This design was run with a modified .lib file in place of the original IHP SG13G2 PDK's. Gate delays, capacitances and power were changed (see the excerpt below), so these are not the results of the original IHP SG13G2. The PDK's .lef, .gds and wire RC files are unchanged.

<file path="config.mk">
export PLATFORM = ihp-sg13g2
export DESIGN_NAME = sync_fifo_flex
export DESIGN_NICKNAME = d
export VERILOG_FILES = /design/src/rtl/sync_fifo_pkg.sv /design/src/rtl/fifo_ram.sv /design/src/rtl/sync_fifo_flex.sv
export SDC_FILE = /design/constraint.sdc
export NUM_CORES = 1
export LEC_CHECK = 0
export BUFFER_PORTS_ARGS = -buffer_cell sg13g2_buf_2
export CORE_MARGIN = 25
export CORE_UTILIZATION = 59
export DETAILED_ROUTE_END_ITERATION = 10
export LIB_FILES = /design/modified/sg13g2_stdcell_typ_1p20V_25C.lib
export PLACE_DENSITY = 0.8
export SLEW_MARGIN = 0
export SYNTH_ARGS = -nofsm -noshare
export SYNTH_HDL_FRONTEND = slang
export SYNTH_HIERARCHICAL = 1
export SYNTH_SLANG_ARGS = --single-unit
</file>
<file path="constraint.sdc">
create_clock -name clk -period 4.9 [get_ports clk]
set_input_delay 0.735 -clock clk [delete_from_list [all_inputs] [get_ports clk]]
set_output_delay 0.735 -clock clk [all_outputs]
set_load 0.01 [all_outputs]
</file>
<file path="src/rtl/sync_fifo_pkg.sv">
// Shared types and helpers for the flexible synchronous FIFO.
// ptr_w gives the pointer width: the address bits plus one wrap bit.
package sync_fifo_pkg;

  typedef enum logic {
    FIFO_STD  = 1'b0,
    FIFO_FWFT = 1'b1
  } fifo_mode_e;

  function automatic int ptr_w(input int depth);
    return $clog2(depth) + 1;
  endfunction

endpackage

</file>
<file path="src/rtl/fifo_ram.sv">
// FIFO storage: one synchronous write port and one asynchronous read port.
// There is no reset, because flush and rst only move the pointers.
module fifo_ram #(
  parameter int WIDTH = 8,
  parameter int DEPTH = 16,
  localparam int AW   = $clog2(DEPTH)
) (
  input  logic             clk,
  input  logic             we,
  input  logic [AW-1:0]    waddr,
  input  logic [WIDTH-1:0] wdata,
  input  logic [AW-1:0]    raddr,
  output logic [WIDTH-1:0] rdata
);

  logic [WIDTH-1:0] mem_q [DEPTH];

  always_ff @(posedge clk) begin
    if (we) begin
      mem_q[waddr] <= wdata;
    end
  end

  assign rdata = mem_q[raddr];

endmodule

</file>
<file path="src/rtl/sync_fifo_flex.sv">
// Single-clock FIFO with registered-read or first-word-fall-through output,
// occupancy count, almost thresholds, sticky error flags and synchronous flush.
module sync_fifo_flex
  import sync_fifo_pkg::*;
#(
  parameter int         WIDTH     = 8,
  parameter int         DEPTH     = 16,
  parameter fifo_mode_e MODE      = FIFO_STD,
  parameter int         AF_THRESH = DEPTH - 2,
  parameter int         AE_THRESH = 2
) (
  input  logic                      clk,
  input  logic                      rst,
  input  logic                      flush,
  input  logic                      w_en,
  input  logic [WIDTH-1:0]          din,
  input  logic                      r_en,
  output logic [WIDTH-1:0]          dout,
  output logic                      dout_valid,
  output logic                      full,
  output logic                      empty,
  output logic                      almost_full,
  output logic                      almost_empty,
  output logic [ptr_w(DEPTH)-1:0]   count,
  output logic                      overflow,
  output logic                      underflow
);

  localparam int PW = ptr_w(DEPTH);
  localparam int AW = PW - 1;

  if ((DEPTH < 2) || ((DEPTH & (DEPTH - 1)) != 0)) begin : g_bad_depth
    $error("sync_fifo_flex: DEPTH must be a power of two and at least 2");
  end
  if ((AF_THRESH < 1) || (AF_THRESH > DEPTH)) begin : g_bad_af
    $error("sync_fifo_flex: AF_THRESH must lie in 1..DEPTH");
  end
  if ((AE_THRESH < 0) || (AE_THRESH > DEPTH - 1)) begin : g_bad_ae
    $error("sync_fifo_flex: AE_THRESH must lie in 0..DEPTH-1");
  end

  logic [PW-1:0]    w_ptr_q, w_ptr_d;
  logic [PW-1:0]    r_ptr_q, r_ptr_d;
  logic             overflow_q, overflow_d;
  logic             underflow_q, underflow_d;
  logic [WIDTH-1:0] dout_q, dout_d;
  logic             dout_valid_q, dout_valid_d;
  logic [WIDTH-1:0] ram_rdata;
  logic             rd_ok, wr_ok;

  // Status comes from the registered pointers only, never from this cycle's requests.
  always_comb begin
    count        = w_ptr_q - r_ptr_q;
    full         = (count == PW'(DEPTH));
    empty        = (count == '0);
    almost_full  = (count >= PW'(AF_THRESH));
    almost_empty = (count <= PW'(AE_THRESH));
  end

  // Handshake: w_en/r_en are requests, and wr_ok/rd_ok are their acceptance,
  // judged on pre-edge state. A rejected request outside flush sets the sticky
  // overflow/underflow flag. A full FIFO still takes a write when a read is
  // accepted in the same cycle.
  always_comb begin
    rd_ok = r_en && !empty && !flush;
    wr_ok = w_en && !flush && (!full || rd_ok);
  end

  always_comb begin
    w_ptr_d      = w_ptr_q;
    r_ptr_d      = r_ptr_q;
    overflow_d   = overflow_q;
    underflow_d  = underflow_q;
    dout_d       = dout_q;
    dout_valid_d = 1'b0;
    if (flush) begin
      w_ptr_d     = '0;
      r_ptr_d     = '0;
      overflow_d  = 1'b0;
      underflow_d = 1'b0;
    end else begin
      if (wr_ok) w_ptr_d = w_ptr_q + PW'(1);
      if (rd_ok) r_ptr_d = r_ptr_q + PW'(1);
      if (w_en && !wr_ok) overflow_d = 1'b1;
      if (r_en && !rd_ok) underflow_d = 1'b1;
    end
    if (rd_ok) begin
      dout_d       = ram_rdata;
      dout_valid_d = 1'b1;
    end
  end

  always_ff @(posedge clk or posedge rst) begin
    if (rst) begin
      w_ptr_q      <= '0;
      r_ptr_q      <= '0;
      overflow_q   <= 1'b0;
      underflow_q  <= 1'b0;
      dout_q       <= '0;
      dout_valid_q <= 1'b0;
    end else begin
      w_ptr_q      <= w_ptr_d;
      r_ptr_q      <= r_ptr_d;
      overflow_q   <= overflow_d;
      underflow_q  <= underflow_d;
      dout_q       <= dout_d;
      dout_valid_q <= dout_valid_d;
    end
  end

  fifo_ram #(
    .WIDTH (WIDTH),
    .DEPTH (DEPTH)
  ) u_ram (
    .clk   (clk),
    .we    (wr_ok),
    .waddr (w_ptr_q[AW-1:0]),
    .wdata (din),
    .raddr (r_ptr_q[AW-1:0]),
    .rdata (ram_rdata)
  );

  // In FWFT mode the head word is presented directly, without the output register.
  always_comb begin
    overflow  = overflow_q;
    underflow = underflow_q;
    if (MODE == FIFO_FWFT) begin
      dout       = ram_rdata;
      dout_valid = !empty;
    end else begin
      dout       = dout_q;
      dout_valid = dout_valid_q;
    end
  end

endmodule
</file>
<file path="ihp-sg13g2_excerpts/config.mk">
# From ihp-sg13g2/config.mk (excerpt)
# A value set with ?= is a default, which the design's own settings replace.
export DONT_USE_CELLS += \
sg13g2_lgcp_1 \
sg13g2_sighold \
sg13g2_slgcp_1 \
sg13g2_dfrbp_2
export IO_PLACER_V ?= Metal2
export IO_PLACER_H ?= Metal3
export MIN_ROUTING_LAYER    ?= Metal2
export MAX_ROUTING_LAYER    ?= Metal5
</file>
<file path="ihp-sg13g2_excerpts/tech.lef">
# From ihp-sg13g2/lef/sg13g2_tech.lef (excerpt)
LAYER Metal2
  TYPE ROUTING ;
  DIRECTION VERTICAL ;
  PITCH 0.48 ;
  WIDTH 0.20 ;
END Metal2
LAYER Metal3
  TYPE ROUTING ;
  DIRECTION HORIZONTAL ;
  PITCH 0.42 ;
  WIDTH 0.20 ;
END Metal3
LAYER Metal4
  TYPE ROUTING ;
  DIRECTION VERTICAL ;
  PITCH 0.48 ;
  WIDTH 0.20 ;
END Metal4
LAYER Metal5
  TYPE ROUTING ;
  DIRECTION HORIZONTAL ;
  PITCH 0.42 ;
  WIDTH 0.20 ;
END Metal5
# From ihp-sg13g2/lef/sg13g2_stdcell.lef (excerpt)
SITE CoreSite
  CLASS CORE ;
  SIZE 0.48 BY 3.78 ;
END CoreSite
</file>
<file path="ihp-sg13g2_excerpts/setRC.tcl">
# From ihp-sg13g2/setRC.tcl (excerpt)
# kohm/um and pF/um, for estimates until the routed wires are extracted.
set_layer_rc -layer Metal2 -resistance 2.53519E-03 -capacitance 1.69121E-04
set_layer_rc -layer Metal3 -resistance 1.54329E-03 -capacitance 1.82832E-04
set_layer_rc -layer Metal4 -resistance 6.31424E-04 -capacitance 1.66454E-04
set_layer_rc -layer Metal5 -resistance 6.84051E-04 -capacitance 8.57431E-05
set_wire_rc -signal -resistance 2.07259E-03 -capacitance 1.73072E-04
set_wire_rc -clock -resistance 2.48603E-03 -capacitance 1.44812E-04
</file>
<file path="ihp-sg13g2_excerpts/modified/cells.lib">
/* Modified .lib (not the original IHP SG13G2 values) */
/* Excerpt of the modified library that the flow read. It holds, for a selection of cell families,
   the type with the most instances after synthesis of run 1. It also covers part of the worst setup
   path after synthesis of run 1. Some of that path's arcs have their delay table, with only the
   index points near the path's slews and loads. Further tables are examples, with their first few
   index points only. Other cells, attributes and tables are omitted. */
/* /design/modified/sg13g2_stdcell_typ_1p20V_25C.lib (modified) */
library (sg13g2_stdcell_typ_1p20V_25C) {
  delay_model : table_lookup;
  capacitive_load_unit (1,pf);
  leakage_power_unit : "1pW";
  time_unit : "1ns";
  voltage_unit : "1V";
  input_threshold_pct_fall : 50;
  input_threshold_pct_rise : 50;
  nom_voltage : 1.2;
  output_threshold_pct_fall : 50;
  output_threshold_pct_rise : 50;
  slew_lower_threshold_pct_fall : 20;
  slew_lower_threshold_pct_rise : 20;
  slew_upper_threshold_pct_fall : 80;
  slew_upper_threshold_pct_rise : 80;
  power_lut_template (POWER_7x7ds1) {
    variable_1 : input_transition_time;
    variable_2 : total_output_net_capacitance;
  }
  lu_table_template (TIMING_DELAY_7x7ds1) {
    variable_1 : input_net_transition;
    variable_2 : total_output_net_capacitance;
  }
  power_lut_template (passive_POWER_7x1ds1) {
    variable_1 : input_transition_time;
  }
  cell (sg13g2_a21oi_1) {
    area : 9.072;
    cell_leakage_power : 80.1339;
    pin (Y) {
      direction : "output";
      function : "!((A1*A2)+B1)";
      timing () {
        related_pin : "A2";
        timing_sense : negative_unate;
        timing_type : combinational;
        cell_fall (TIMING_DELAY_7x7ds1) {
          index_1 ("0.0186, 0.0966");
          index_2 ("0.001, 0.0234");
          values ( \
            "0.0327948, 0.103682", \
            "0.0543939, 0.131687" \
          );
        }
      }
      internal_power () {
        related_pin : "B1";
        rise_power (POWER_7x7ds1) {
          index_1 ("0.0186, 0.0966");
          index_2 ("0.001, 0.0234, 0.039");
          values ( \
            "0.00163154, 0.00195706, 0.00192703", \
            "0.00158829, 0.00177601, 0.00181095" \
          );
        }
      }
    }
    pin (A1) {
      direction : "input";
      capacitance : 0.00406879;
    }
    pin (A2) {
      direction : "input";
      capacitance : 0.00411681;
    }
    pin (B1) {
      direction : "input";
      capacitance : 0.00388569;
    }
  }
  cell (sg13g2_and2_1) {
    area : 9.072;
    cell_leakage_power : 116.969;
    pin (X) {
      direction : "output";
      function : "(A*B)";
      timing () {
        related_pin : "A";
        timing_sense : positive_unate;
        timing_type : combinational;
        cell_rise (TIMING_DELAY_7x7ds1) {
          index_1 ("0.0186, 0.0966");
          index_2 ("0.001, 0.0234");
          values ( \
            "0.0510491, 0.104013", \
            "0.0758351, 0.129549" \
          );
        }
      }
    }
    pin (A) {
      direction : "input";
      capacitance : 0.00272054;
    }
    pin (B) {
      direction : "input";
      capacitance : 0.00271365;
    }
  }
  cell (sg13g2_buf_1) {
    area : 7.2576;
    cell_leakage_power : 76.1187;
    pin (X) {
      direction : "output";
      function : "A";
    }
    pin (A) {
      direction : "input";
      capacitance : 0.00282924;
    }
  }
  cell (sg13g2_buf_2) {
    area : 9.072;
    pin (X) {
      direction : "output";
      function : "A";
      timing () {
        related_pin : "A";
        timing_sense : positive_unate;
        timing_type : combinational;
        cell_fall (TIMING_DELAY_7x7ds1) {
          index_1 ("0.0186, 0.0966");
          index_2 ("0.001, 0.0468");
          values ( \
            "0.0415124, 0.0833462", \
            "0.0661835, 0.108901" \
          );
        }
      }
    }
    pin (A) {
      direction : "input";
      capacitance : 0.00327407;
    }
  }
  cell (sg13g2_dfrbpq_1) {
    area : 48.9888;
    cell_leakage_power : 571.778;
    pin (Q) {
      direction : "output";
      function : "IQ";
      timing () {
        related_pin : "CLK";
        timing_sense : non_unate;
        timing_type : rising_edge;
        cell_rise (TIMING_DELAY_7x7ds1) {
          index_1 ("0.0186, 0.0966, 0.174");
          index_2 ("0.039, 0.0648");
          values ( \
            "0.278116, 0.353579", \
            "0.318291, 0.393378", \
            "0.345105, 0.420181" \
          );
        }
      }
    }
    pin (CLK) {
      direction : "input";
      capacitance : 0.00271429;
      internal_power () {
        rise_power (passive_POWER_7x1ds1) {
          index_1 ("0.0186, 0.0966");
          values ( \
            "0.00927931, 0.00895482" \
          );
        }
      }
    }
    pin (D) {
      direction : "input";
      capacitance : 0.00139123;
    }
    pin (RESET_B) {
      direction : "input";
      capacitance : 0.00498493;
    }
    ff (IQ,IQN) {
      clear : "RESET_B'";
      clocked_on : "CLK";
      next_state : "D";
    }
  }
  cell (sg13g2_inv_1) {
    area : 5.4432;
    cell_leakage_power : 61.7431;
    pin (Y) {
      direction : "output";
      function : "!(A)";
      timing () {
        related_pin : "A";
        timing_sense : negative_unate;
        timing_type : combinational;
        cell_rise (TIMING_DELAY_7x7ds1) {
          index_1 ("0.0186, 0.0966");
          index_2 ("0.001, 0.0234, 0.039");
          values ( \
            "0.0154235, 0.0636727, 0.0961028", \
            "0.0298751, 0.0955342, 0.129256" \
          );
        }
      }
    }
    pin (A) {
      direction : "input";
      capacitance : 0.00298215;
    }
  }
  cell (sg13g2_mux2_1) {
    area : 18.144;
    cell_leakage_power : 330.094;
    pin (X) {
      direction : "output";
      function : "(!S*A0)+(S*A1)";
      timing () {
        related_pin : "A0";
        timing_sense : positive_unate;
        timing_type : combinational;
        cell_rise (TIMING_DELAY_7x7ds1) {
          index_1 ("0.0186, 0.0966, 0.174");
          index_2 ("0.001, 0.0234, 0.039");
          values ( \
            "0.0645429, 0.122237, 0.158501", \
            "0.0935559, 0.151521, 0.187865", \
            "0.113299, 0.171994, 0.208454" \
          );
        }
      }
      internal_power () {
        related_pin : "S";
        rise_power (POWER_7x7ds1) {
          index_1 ("0.0186, 0.0966, 0.174");
          index_2 ("0.001, 0.0234");
          values ( \
            "0.00599067, 0.00624186", \
            "0.00593038, 0.00616884", \
            "0.00590979, 0.00610152" \
          );
        }
      }
    }
    pin (A0) {
      direction : "input";
      capacitance : 0.00350349;
    }
    pin (A1) {
      direction : "input";
      capacitance : 0.00363461;
    }
    pin (S) {
      direction : "input";
      capacitance : 0.00636339;
    }
  }
  cell (sg13g2_nand2_1) {
    area : 7.2576;
    cell_leakage_power : 70.6837;
    pin (Y) {
      direction : "output";
      function : "!(A*B)";
    }
    pin (A) {
      direction : "input";
      capacitance : 0.00386715;
    }
    pin (B) {
      direction : "input";
      capacitance : 0.00399068;
    }
  }
  cell (sg13g2_nand2b_1) {
    area : 9.072;
    pin (Y) {
      direction : "output";
      function : "!(!A_N*B)";
      timing () {
        related_pin : "A_N";
        timing_sense : positive_unate;
        timing_type : combinational;
        cell_rise (TIMING_DELAY_7x7ds1) {
          index_1 ("0.174, 0.3294");
          index_2 ("0.001, 0.0234");
          values ( \
            "0.0798563, 0.129842", \
            "0.102085, 0.153751" \
          );
        }
      }
    }
    pin (A_N) {
      direction : "input";
      capacitance : 0.00300452;
    }
    pin (B) {
      direction : "input";
      capacitance : 0.004054;
    }
  }
  cell (sg13g2_nor2_1) {
    area : 7.2576;
    cell_leakage_power : 68.8265;
    pin (Y) {
      direction : "output";
      function : "!(A+B)";
    }
    pin (A) {
      direction : "input";
      capacitance : 0.0031319;
    }
    pin (B) {
      direction : "input";
      capacitance : 0.00300663;
    }
  }
  cell (sg13g2_nor3_1) {
    area : 9.072;
    pin (Y) {
      direction : "output";
      function : "!(A+B+C)";
      timing () {
        related_pin : "A";
        timing_sense : negative_unate;
        timing_type : combinational;
        cell_rise (TIMING_DELAY_7x7ds1) {
          index_1 ("0.0186, 0.0966");
          index_2 ("0.001, 0.0234");
          values ( \
            "0.0752313, 0.27009", \
            "0.100293, 0.296924" \
          );
        }
      }
    }
    pin (A) {
      direction : "input";
      capacitance : 0.00310131;
    }
    pin (B) {
      direction : "input";
      capacitance : 0.00311293;
    }
    pin (C) {
      direction : "input";
      capacitance : 0.00298572;
    }
  }
  cell (sg13g2_o21ai_1) {
    area : 9.072;
    cell_leakage_power : 149.435;
    pin (Y) {
      direction : "output";
      function : "!((A1+A2)*B1)";
      timing () {
        related_pin : "A2";
        timing_sense : negative_unate;
        timing_type : combinational;
        cell_fall (TIMING_DELAY_7x7ds1) {
          index_1 ("0.0186, 0.0966");
          index_2 ("0.001, 0.0234");
          values ( \
            "0.0294918, 0.100255", \
            "0.0469242, 0.126556" \
          );
        }
      }
    }
    pin (A1) {
      direction : "input";
      capacitance : 0.0047876;
    }
    pin (A2) {
      direction : "input";
      capacitance : 0.00474365;
    }
    pin (B1) {
      direction : "input";
      capacitance : 0.00455767;
    }
  }
  cell (sg13g2_or2_1) {
    area : 9.072;
    pin (X) {
      direction : "output";
      function : "(A+B)";
      timing () {
        related_pin : "A";
        timing_sense : positive_unate;
        timing_type : combinational;
        cell_fall (TIMING_DELAY_7x7ds1) {
          index_1 ("0.0186, 0.0966");
          index_2 ("0.001, 0.0234");
          values ( \
            "0.0973647, 0.165245", \
            "0.128192, 0.196936" \
          );
        }
      }
    }
    pin (A) {
      direction : "input";
      capacitance : 0.00348094;
    }
    pin (B) {
      direction : "input";
      capacitance : 0.00323894;
    }
  }
  cell (sg13g2_or3_1) {
    area : 12.7008;
    cell_leakage_power : 181.665;
    pin (X) {
      direction : "output";
      function : "(A+B+C)";
    }
    pin (A) {
      direction : "input";
      capacitance : 0.00365786;
    }
    pin (B) {
      direction : "input";
      capacitance : 0.00356396;
    }
    pin (C) {
      direction : "input";
      capacitance : 0.00338834;
    }
  }
  cell (sg13g2_tiehi) {
    area : 7.2576;
    cell_leakage_power : 42.9689;
    pin (L_HI) {
      direction : "output";
      function : "1";
    }
  }
  cell (sg13g2_xnor2_1) {
    area : 14.5152;
    cell_leakage_power : 274.621;
    pin (Y) {
      direction : "output";
      function : "!(A^B)";
      timing () {
        related_pin : "A";
        timing_sense : non_unate;
        timing_type : combinational;
        cell_rise (TIMING_DELAY_7x7ds1) {
          index_1 ("0.0186, 0.0966");
          index_2 ("0.001, 0.0234, 0.039");
          values ( \
            "0.041885, 0.14354, 0.212787", \
            "0.0630921, 0.168309, 0.237837" \
          );
        }
      }
    }
    pin (A) {
      direction : "input";
      capacitance : 0.00792672;
    }
    pin (B) {
      direction : "input";
      capacitance : 0.00717452;
    }
  }
}
</file>
(results with the modified .lib)
Cells and area after synthesis of run 1, for the excerpt's cell types

Cells by type:

| library cell     | count | total area (um2) |
|---|---|---|
| dfrbpq_1         | 149   | 7299.3 |
| mux2_1           | 142   | 2576.4 |
| buf_1            | 22    | 159.7 |
| a21oi_1          | 20    | 181.4 |
| nor2_1           | 18    | 130.6 |
| nand2_1          | 15    | 108.9 |
| inv_1            | 10    | 54.4 |
| o21ai_1          | 8     | 72.6 |
| buf_2            | 7     | 63.5 |
| nand2b_1         | 6     | 54.4 |
| xnor2_1          | 5     | 72.6 |
| or3_1            | 5     | 63.5 |
| nor3_1           | 4     | 36.3 |
| and2_1           | 3     | 27.2 |
| or2_1            | 3     | 27.2 |
| tiehi            | 1     | 7.3 |
| other types (14) | 108   | 2211.1 |
| total            | 526   | 13146.5 |

Cell delays on the worst setup path before layout of run 1

OpenSTA, ideal clock, no wires.

Kind: reg2out
Launch clock arrival: 0.0000 ns

Arc by arc:

| library cell | arc      | transitions  | input slew (ns) | load capacitance (pF) | cell delay (ns) |
|---|---|---|---|---|---|
| dfrbpq_1     | CLK to Q | rise to rise | 0.0000          | 0.0635                | 0.3402 |
| nand2b_1     | A_N to Y | rise to rise | 0.2768          | 0.0048                | 0.1033 |
| buf_4        | A to X   | rise to rise | 0.0375          | 0.0492                | 0.0819 |
| o21ai_1      | A2 to Y  | rise to fall | 0.0444          | 0.0118                | 0.0709 |
| a22oi_1      | B1 to Y  | fall to rise | 0.0733          | 0.0070                | 0.0859 |
| a21oi_1      | A2 to Y  | rise to fall | 0.0778          | 0.0095                | 0.0779 |
| or2_1        | A to X   | fall to fall | 0.0604          | 0.0032                | 0.1207 |
| buf_2        | A to X   | fall to fall | 0.0304          | 0.0441                | 0.0847 |
| nor3_1       | A to Y   | fall to rise | 0.0531          | 0.0100                | 0.1649 |

Arrival time: 1.1304 ns
Required time: 4.1650 ns
Slack: 3.0346 ns

(results with the modified .lib)
==> flow_metrics.env, run 1 <==
export IMPL_path_clk_slew_ps=20
export IMPL_h_tree_depth=5
export IMPL_whs_ps=281
export IMPL_synth_warnings=4
export IMPL_dieArea_um2=39700
export IMPL_critPathRequiredTime_ps=5030
export IMPL_area_growth_pct=19.5
export IMPL_core_area_um2=21900
export IMPL_numCtsBuffers=49
export IMPL_die_height_um=199
export IMPL_cts_setup_buffers=0
export IMPL_cap_violations=0
export IMPL_relSlewSlack_pct=69.4
export IMPL_firstDrtPassIters=5
export IMPL_nWellTaps=0
export IMPL_p_leak_nw=430
export IMPL_cts_tree="done"
export IMPL_drtIter0Drc=235
export IMPL_grt_setup_unrepaired="no"
export IMPL_num_vias=4682
export IMPL_antennaDiodeCount=0
export IMPL_final_fill_count=868
export IMPL_fmax_mhz=396
export IMPL_timing_final_crit_share_pct=51.5
export IMPL_ff_latch_area_um2=7300
export IMPL_final_layout_size_suffix_gt1_share_pct=12.6
export IMPL_start_kind="register"
export IMPL_ys_seq_area_share_pct=55.5
export IMPL_grt_max_degree=17
export IMPL_io_pins=33
export IMPL_multi_input_area_um2=5230
export IMPL_clockBufferDepth=3
export IMPL_num_rows=39
export IMPL_end_kind="register"
export IMPL_status="complete, but fails checks"
export IMPL_gr_usage_all_layers_pct=8.02
export IMPL_synthCells=526
export IMPL_initial_core_util_pct=59.9
export IMPL_min_path_type="reg -> reg"
export IMPL_dp_hpwl_mm=16.0
export IMPL_critPathKind="reg -> reg"
export IMPL_cts_root_buf="buf_8"
export IMPL_vias_per_cell=6.34
export IMPL_dp_cells=679
export IMPL_final_cells=739
export IMPL_final_nets=743
export IMPL_gp_congestion=0.537
export IMPL_wl_per_cell_um=31.5
export IMPL_syn_area_um2=13100
export IMPL_setup_violations=0
export IMPL_cp_arrival_ps=2650
export IMPL_layout_common_cells="dfrbpq_1, mux2_1, tiehi"
export IMPL_routed_wirelength_mm=23.3
export IMPL_die_w_um=199
export IMPL_drv_fanout=1
export IMPL_antenna_found_initial=0
export IMPL_ant_nets=0
export IMPL_avgSynthCellArea_um2=25.0
export IMPL_fin_tns_setup_ps=0
export IMPL_grt_pass1_vias=5041
export IMPL_ys_seq_elements=149
export IMPL_cts_hold_buf=0
export IMPL_clock_sinks=149
export IMPL_port_buffer_count=32
export IMPL_synth_cell_types=30
export IMPL_grt_pass1_wl_mm=36.1
export IMPL_worst_slew_pin_slew_ps=767
export IMPL_layout_commonest_cell="dfrbpq_1"
export IMPL_min_period_ps=2520
export IMPL_slew_violations=0
export IMPL_violations="max-fanout violations"
export IMPL_layout_setup_ws_ps=2380
export IMPL_hold_viol=0
export IMPL_crit_path_max_fanout=8
export IMPL_drc=0
export IMPL_insertion_delay_ps=260
export IMPL_cts_resized=0
export IMPL_dp_slack_ps=2440
export IMPL_vdd_ir_drop_max_uv=2220
export IMPL_grt_overflow=0
export IMPL_skew_ps=3.81
export IMPL_power_density_nw_per_um2=197
stage by stage:
stage	total power, mW	util [%]	instance area, um2
after CTS	3.11	71.6	15700
after global placement	2.03	64.4	14100
after global routing	3.21	71.6	15700
final	3.10	71.6	15700
after detailed placement	2.04	64.4	14100
after floorplan	1.91	-	14100
worst paths after layout:
check | endpoint | start | slack (ps) | cells after the start
max | u_ram/mem_q[0][1] | w_ptr_q[0] | 2380 | 11
max reg2reg | u_ram/mem_q[0][1] | w_ptr_q[0] | 2380 | 11
min in group asynchronous | w_ptr_q[3] | rst | 750 | 2
max in group asynchronous | dout[7] | rst | 3850 | 4
min reg2reg | overflow | overflow | 280 | 2
min | overflow | overflow | 280 | 2
cells in the mapped netlist, drive strengths merged:
master | count | area [um2]
mux4 | 32 | 1220
or3 | 5 | 63.5
xnor2 | 5 | 72.6
nor3 | 11 | 151
nand2b | 6 | 54.4
a22oi | 17 | 184
nand2 | 15 | 109
dfrbpq | 149 | 7300
tiehi | 1 | 7.26
mux2 | 142 | 2580
and3 | 1 | 12.7
nand4 | 1 | 10.9
a21oi | 20 | 181
and2 | 3 | 27.2
a221oi | 2 | 29.0
xor2 | 5 | 72.6
nor2 | 20 | 152
nor4 | 2 | 43.5
nand3b | 2 | 25.4
nor2b | 10 | 90.7
buf | 50 | 555
or2 | 3 | 27.2
inv | 10 | 54.4
o21ai | 8 | 72.6
nand3 | 6 | 54.4
sequential cells by signal (all words and copies together), names as in the netlist:
signal and flops:
dout_valid 1, overflow 1, underflow 1, u_ram/mem_q 128, dout 8, r_ptr_q 5
w_ptr_q 5
final cells by class:
type | count | share of cell area, %
Sequential cell | 149 | 46.5
Multi-Input combinational cell | 316 | 33.3
Clock buffer | 60 | 10.1
Tie cell | 128 | 5.91
Timing Repair Buffer | 76 | 3.88
Inverter | 10 | 0.347
where the power goes:
part	total (mW)	internal [mW]	switching, mW
Clock	1.06	0.594	0.462
Combinational	0.407	0.166	0.241
Sequential	1.64	1.57	0.0654
Total	3.10	2.33	0.769
logic make-up (layout without fill, tap and decap cells):
family / after synthesis / in the layout / share of synthesized area, %
compound gates: 47 / 47 / 3.56
xor+xnor: 10 / 10 / 1.10
buf+inv: 60 / 146 / 4.64
flops: 149 / 149 / 55.5
mux: 174 / 174 / 28.9
other cells: 1 / 128 / 0.0552
simple gates: 85 / 85 / 6.25
critical path, cell delays in order, from the launching register on:
cell and delay (ps):
dfrbpq_1 280, nand2b_1 110, buf_1 140, o21ai_1 110, a22oi_1 100, a21oi_1 100
or2_1 170, a21oi_1 120, nor2b_1 230, nand2b_1 170, nor4_2 620, mux2_1 240
metal layers:
metal / up-vias / part of all wire (%) / GRT usage, % / wire, um
Metal1: 2344 / - / - / -
Metal2: 2214 / 53 / 20.5 / 12400
Metal3: 120 / 43 / 12.4 / 10100
Metal4: 4 / 3.5 / 0.101 / 813
Metal5: - / 0.017 / 0 / 4
Note: power is estimated with default switching activity, not from simulation.
==> run 2: changes to the inputs <==
--- a/config.mk
+++ b/config.mk
@@ -7,10 +7,10 @@
 export LEC_CHECK = 0
 export BUFFER_PORTS_ARGS = -buffer_cell sg13g2_buf_2
 export CORE_MARGIN = 25
-export CORE_UTILIZATION = 59
+export CORE_UTILIZATION = 55
 export DETAILED_ROUTE_END_ITERATION = 10
 export LIB_FILES = /design/modified/sg13g2_stdcell_typ_1p20V_25C.lib
-export PLACE_DENSITY = 0.8
+export PLACE_DENSITY = 0.78
 export SLEW_MARGIN = 0
 export SYNTH_ARGS = -nofsm -noshare
 export SYNTH_HDL_FRONTEND = slang
==> constraint.sdc (replaced) <==
create_clock -name clk -period 2.17 [get_ports clk]
set_input_delay 0.3255 -clock clk [delete_from_list [all_inputs] [get_ports clk]]
set_output_delay 0.3255 -clock clk [all_outputs]
set_load 0.01 [all_outputs]
(results with the modified .lib)
==> run 2 against run 1 <==
Net effect: the flow still finishes with violations (max-fanout violations); die area is 5.4% higher; worst hold slack worse by 72 ps; non-clock buffer count is 18 higher; worst setup slack worse by 2200 ps; clock power is 130% higher; design area is 0.91% higher; critical path type unchanged; flip-flop and latch count stayed put; total power is 130% higher; core utilization is 3.6 points lower; largest cell class unchanged; register-to-register slack worse by 2200 ps; sequential power is 130% higher; highest routed layer is now Metal4; via count is 0.23% higher.
==> flow_metrics.env, run 2 (synthesis gave the netlist of run 1 again) <==
export IMPL_final_fill_count=981
export IMPL_top_usage_layer="Metal2"
export IMPL_rr_startpoint="r_ptr_q[2]"
export IMPL_wl_metal3_mm=10.4
export IMPL_power_net_switching_mw=1.76
export IMPL_metal2_usage_pct=19.1
export IMPL_rr_worst_depth=11
export IMPL_status="complete, but fails checks"
export IMPL_min_path_type="in -> reg"
export IMPL_setup_violations=0
export IMPL_critical_path_top_delay_family="simple AND/OR/NAND/NOR gates"
export IMPL_num_vias=4693
export IMPL_skew_ps=4.77
export IMPL_seqPwrFrac_pct=52.7
export IMPL_gr_usage_all_layers_pct=7.69
export IMPL_final_layout_size_suffix_gt1_share_pct=13.1
export IMPL_cts_root_buf="buf_8"
export IMPL_critPathRequiredTime_ps=2300
export IMPL_num_rows=40
export IMPL_grt_max_degree=17
export IMPL_clockBufferDepth=3
export IMPL_dp_hpwl_mm=16.4
export IMPL_end_kind="register"
export IMPL_hold_depth=2
export IMPL_timing_final_crit_share_pct=93.3
export IMPL_largest_register="u_ram/mem_q"
export IMPL_reg2reg_slack_ps=150
export IMPL_drv_fanout=1
export IMPL_grt_overflow=0
export IMPL_grt_setup_unrepaired="no"
export IMPL_die_height_um=205
export IMPL_initial_core_util_pct=56.4
export IMPL_cap_violations=0
export IMPL_nWellTaps=0
export IMPL_hold_viol=0
export IMPL_drt_metal2_wl_mm=12.5
export IMPL_dieArea_um2=41900
export IMPL_insertion_delay_ps=260
export IMPL_start_kind="register"
export IMPL_combPwrFrac_pct=13.0
export IMPL_violations="max-fanout violations"
export IMPL_largest_reg_flops=128
export IMPL_fmax_mhz=494
export IMPL_whs_ps=209
export IMPL_critPathMaxStageDelay_ps=270
export IMPL_critPathKind="reg -> reg"
export IMPL_use_metal4_pct=0.231
export IMPL_drtIter0Drc=325
export IMPL_grt_pass1_vias=5101
export IMPL_numCtsBuffers=49
export IMPL_h_tree_depth=5
export IMPL_final_nets=761
export IMPL_metal4_wirelength_um=751
export IMPL_relSlewSlack_pct=77.0
export IMPL_gp_congestion=0.507
export IMPL_grt_pass1_wl_mm=36.6
export IMPL_timing_rr_end="u_ram/mem_q[14][4]"
export IMPL_p_leak_nw=487
export IMPL_whs_endpoint="r_ptr_q[1]"
export IMPL_cp_depth=11
export IMPL_drc=0
export IMPL_min_delay_start="flush"
export IMPL_fin_tns_setup_ps=0
export IMPL_antennaDiodeCount=0
export IMPL_layout_common_cells="dfrbpq_1, mux2_1, tiehi"
export IMPL_crit_path_max_fanout=8
export IMPL_clock_sinks=149
export IMPL_routed_wirelength_mm=23.7
export IMPL_firstDrtPassIters=5
export IMPL_slowest_stage="dfrbpq_1"
export IMPL_antenna_found_initial=0
export IMPL_die_w_um=205
export IMPL_gr_usage_metal3_pct=12.2
export IMPL_wl_per_cell_um=31.3
export IMPL_cp_arrival_ps=2150
export IMPL_ff_latch_area_um2=7300
export IMPL_multi_input_area_um2=5230
export IMPL_worst_slew_pin_slew_ps=576
export IMPL_layout_commonest_cell="dfrbpq_1"
export IMPL_slew_violations=0
export IMPL_ant_nets=0
export IMPL_power_frac_clock_pct=34.2
export IMPL_p_int_mw=5.27
export IMPL_cts_tree="done"
export IMPL_path_buf_inv=2
export IMPL_final_util_pct=68.0
export IMPL_min_period_ps=2020
export IMPL_area_growth_pct=20.6
export IMPL_vdd_ir_drop_max_uv=3170
export IMPL_crit_chain="inv_1, a221oi_1, a22oi_1, and3_2, or2_1, a21oi_1, nor2b_2, nand3b_1, nor2_1, buf_1, mux2_1"
export IMPL_vias_per_cell=6.20
export IMPL_power_density_nw_per_um2=443
export IMPL_port_buffer_count=32
export IMPL_switching_share_pct=25.0
export IMPL_core_area_um2=23300
export IMPL_path_clk_slew_ps=20
export IMPL_io_pins=33
==> run 2: changes by cell type in the layout (fill, tap and decap cells not counted), sizes merged <==
cell  previous run  this run
buf            136       154
==> run 2: timing repair <==
item	in CTS	in global routing
hold buffers	0	0
setup buffers	0	0
setup endpoints to repair	0	119
resized for setup	0	6
==> run 2: how the worst max path moves through the flow <==
stage	start	endpoint	slack, ps
final	r_ptr_q[2]	u_ram/mem_q[14][4]	150
after global routing	r_ptr_q[2]	u_ram/mem_q[12][5]	20
after CTS	r_ptr_q[2]	u_ram/mem_q[10][6]	50
after detailed placement	r_ptr_q[2]	u_ram/mem_q[10][6]	80
after global placement	r_ptr_q[2]	u_ram/mem_q[14][7]	230
after floorplan	w_ptr_q[0]	u_ram/mem_q[0][0]	330
==> run 2: worst register-to-register path: stages, from the launching register on <==
cell,delay [ps]
dfrbpq_1,270
inv_1,130
a221oi_1,170
a22oi_1,90
and3_2,100
or2_1,160
a21oi_1,110
nor2b_2,180
nand3b_1,180
nor2_1,100
buf_1,210
mux2_1,190
==> run 2: area by class of cell <==
class	instances	area share (%)
Tie cell	128	5.86
Timing Repair Buffer	94	4.73
Clock buffer	60	9.99
Multi-Input combinational cell	316	33.0
Inverter	10	0.343
Sequential cell	149	46.1
==> run 2: power by group through the flow <==
stage                     Combinational [mW]  Sequential, mW  Clock, mW
after floorplan                        0.629            3.69          0
after global placement                 0.884            3.71          0
after detailed placement               0.904            3.72          0
after CTS                              0.922            3.71       2.41
after global routing                    1.01            3.73       2.55
final                                  0.916            3.70       2.40
==> run 2: through the flow <==
step / area [um2] / power [mW] / cells / worst slack (ps)
floorplan: 14100 / 4.32 / 653 / 326
global placement: 14300 / 4.59 / 697 / 227
detailed placement: 14300 / 4.62 / 697 / 80.7
CTS: 15800 / 7.04 / 757 / 51.8
global route: 15900 / 7.29 / 757 / 18.4
finish: 15900 / 7.02 / 757 / 146
==> run 2: metal layers <==
metal	vias up	share of wire, %
Metal1	2385	-
Metal2	2204	53
Metal3	104	44
Metal4	0	3.2
Metal5	-	0
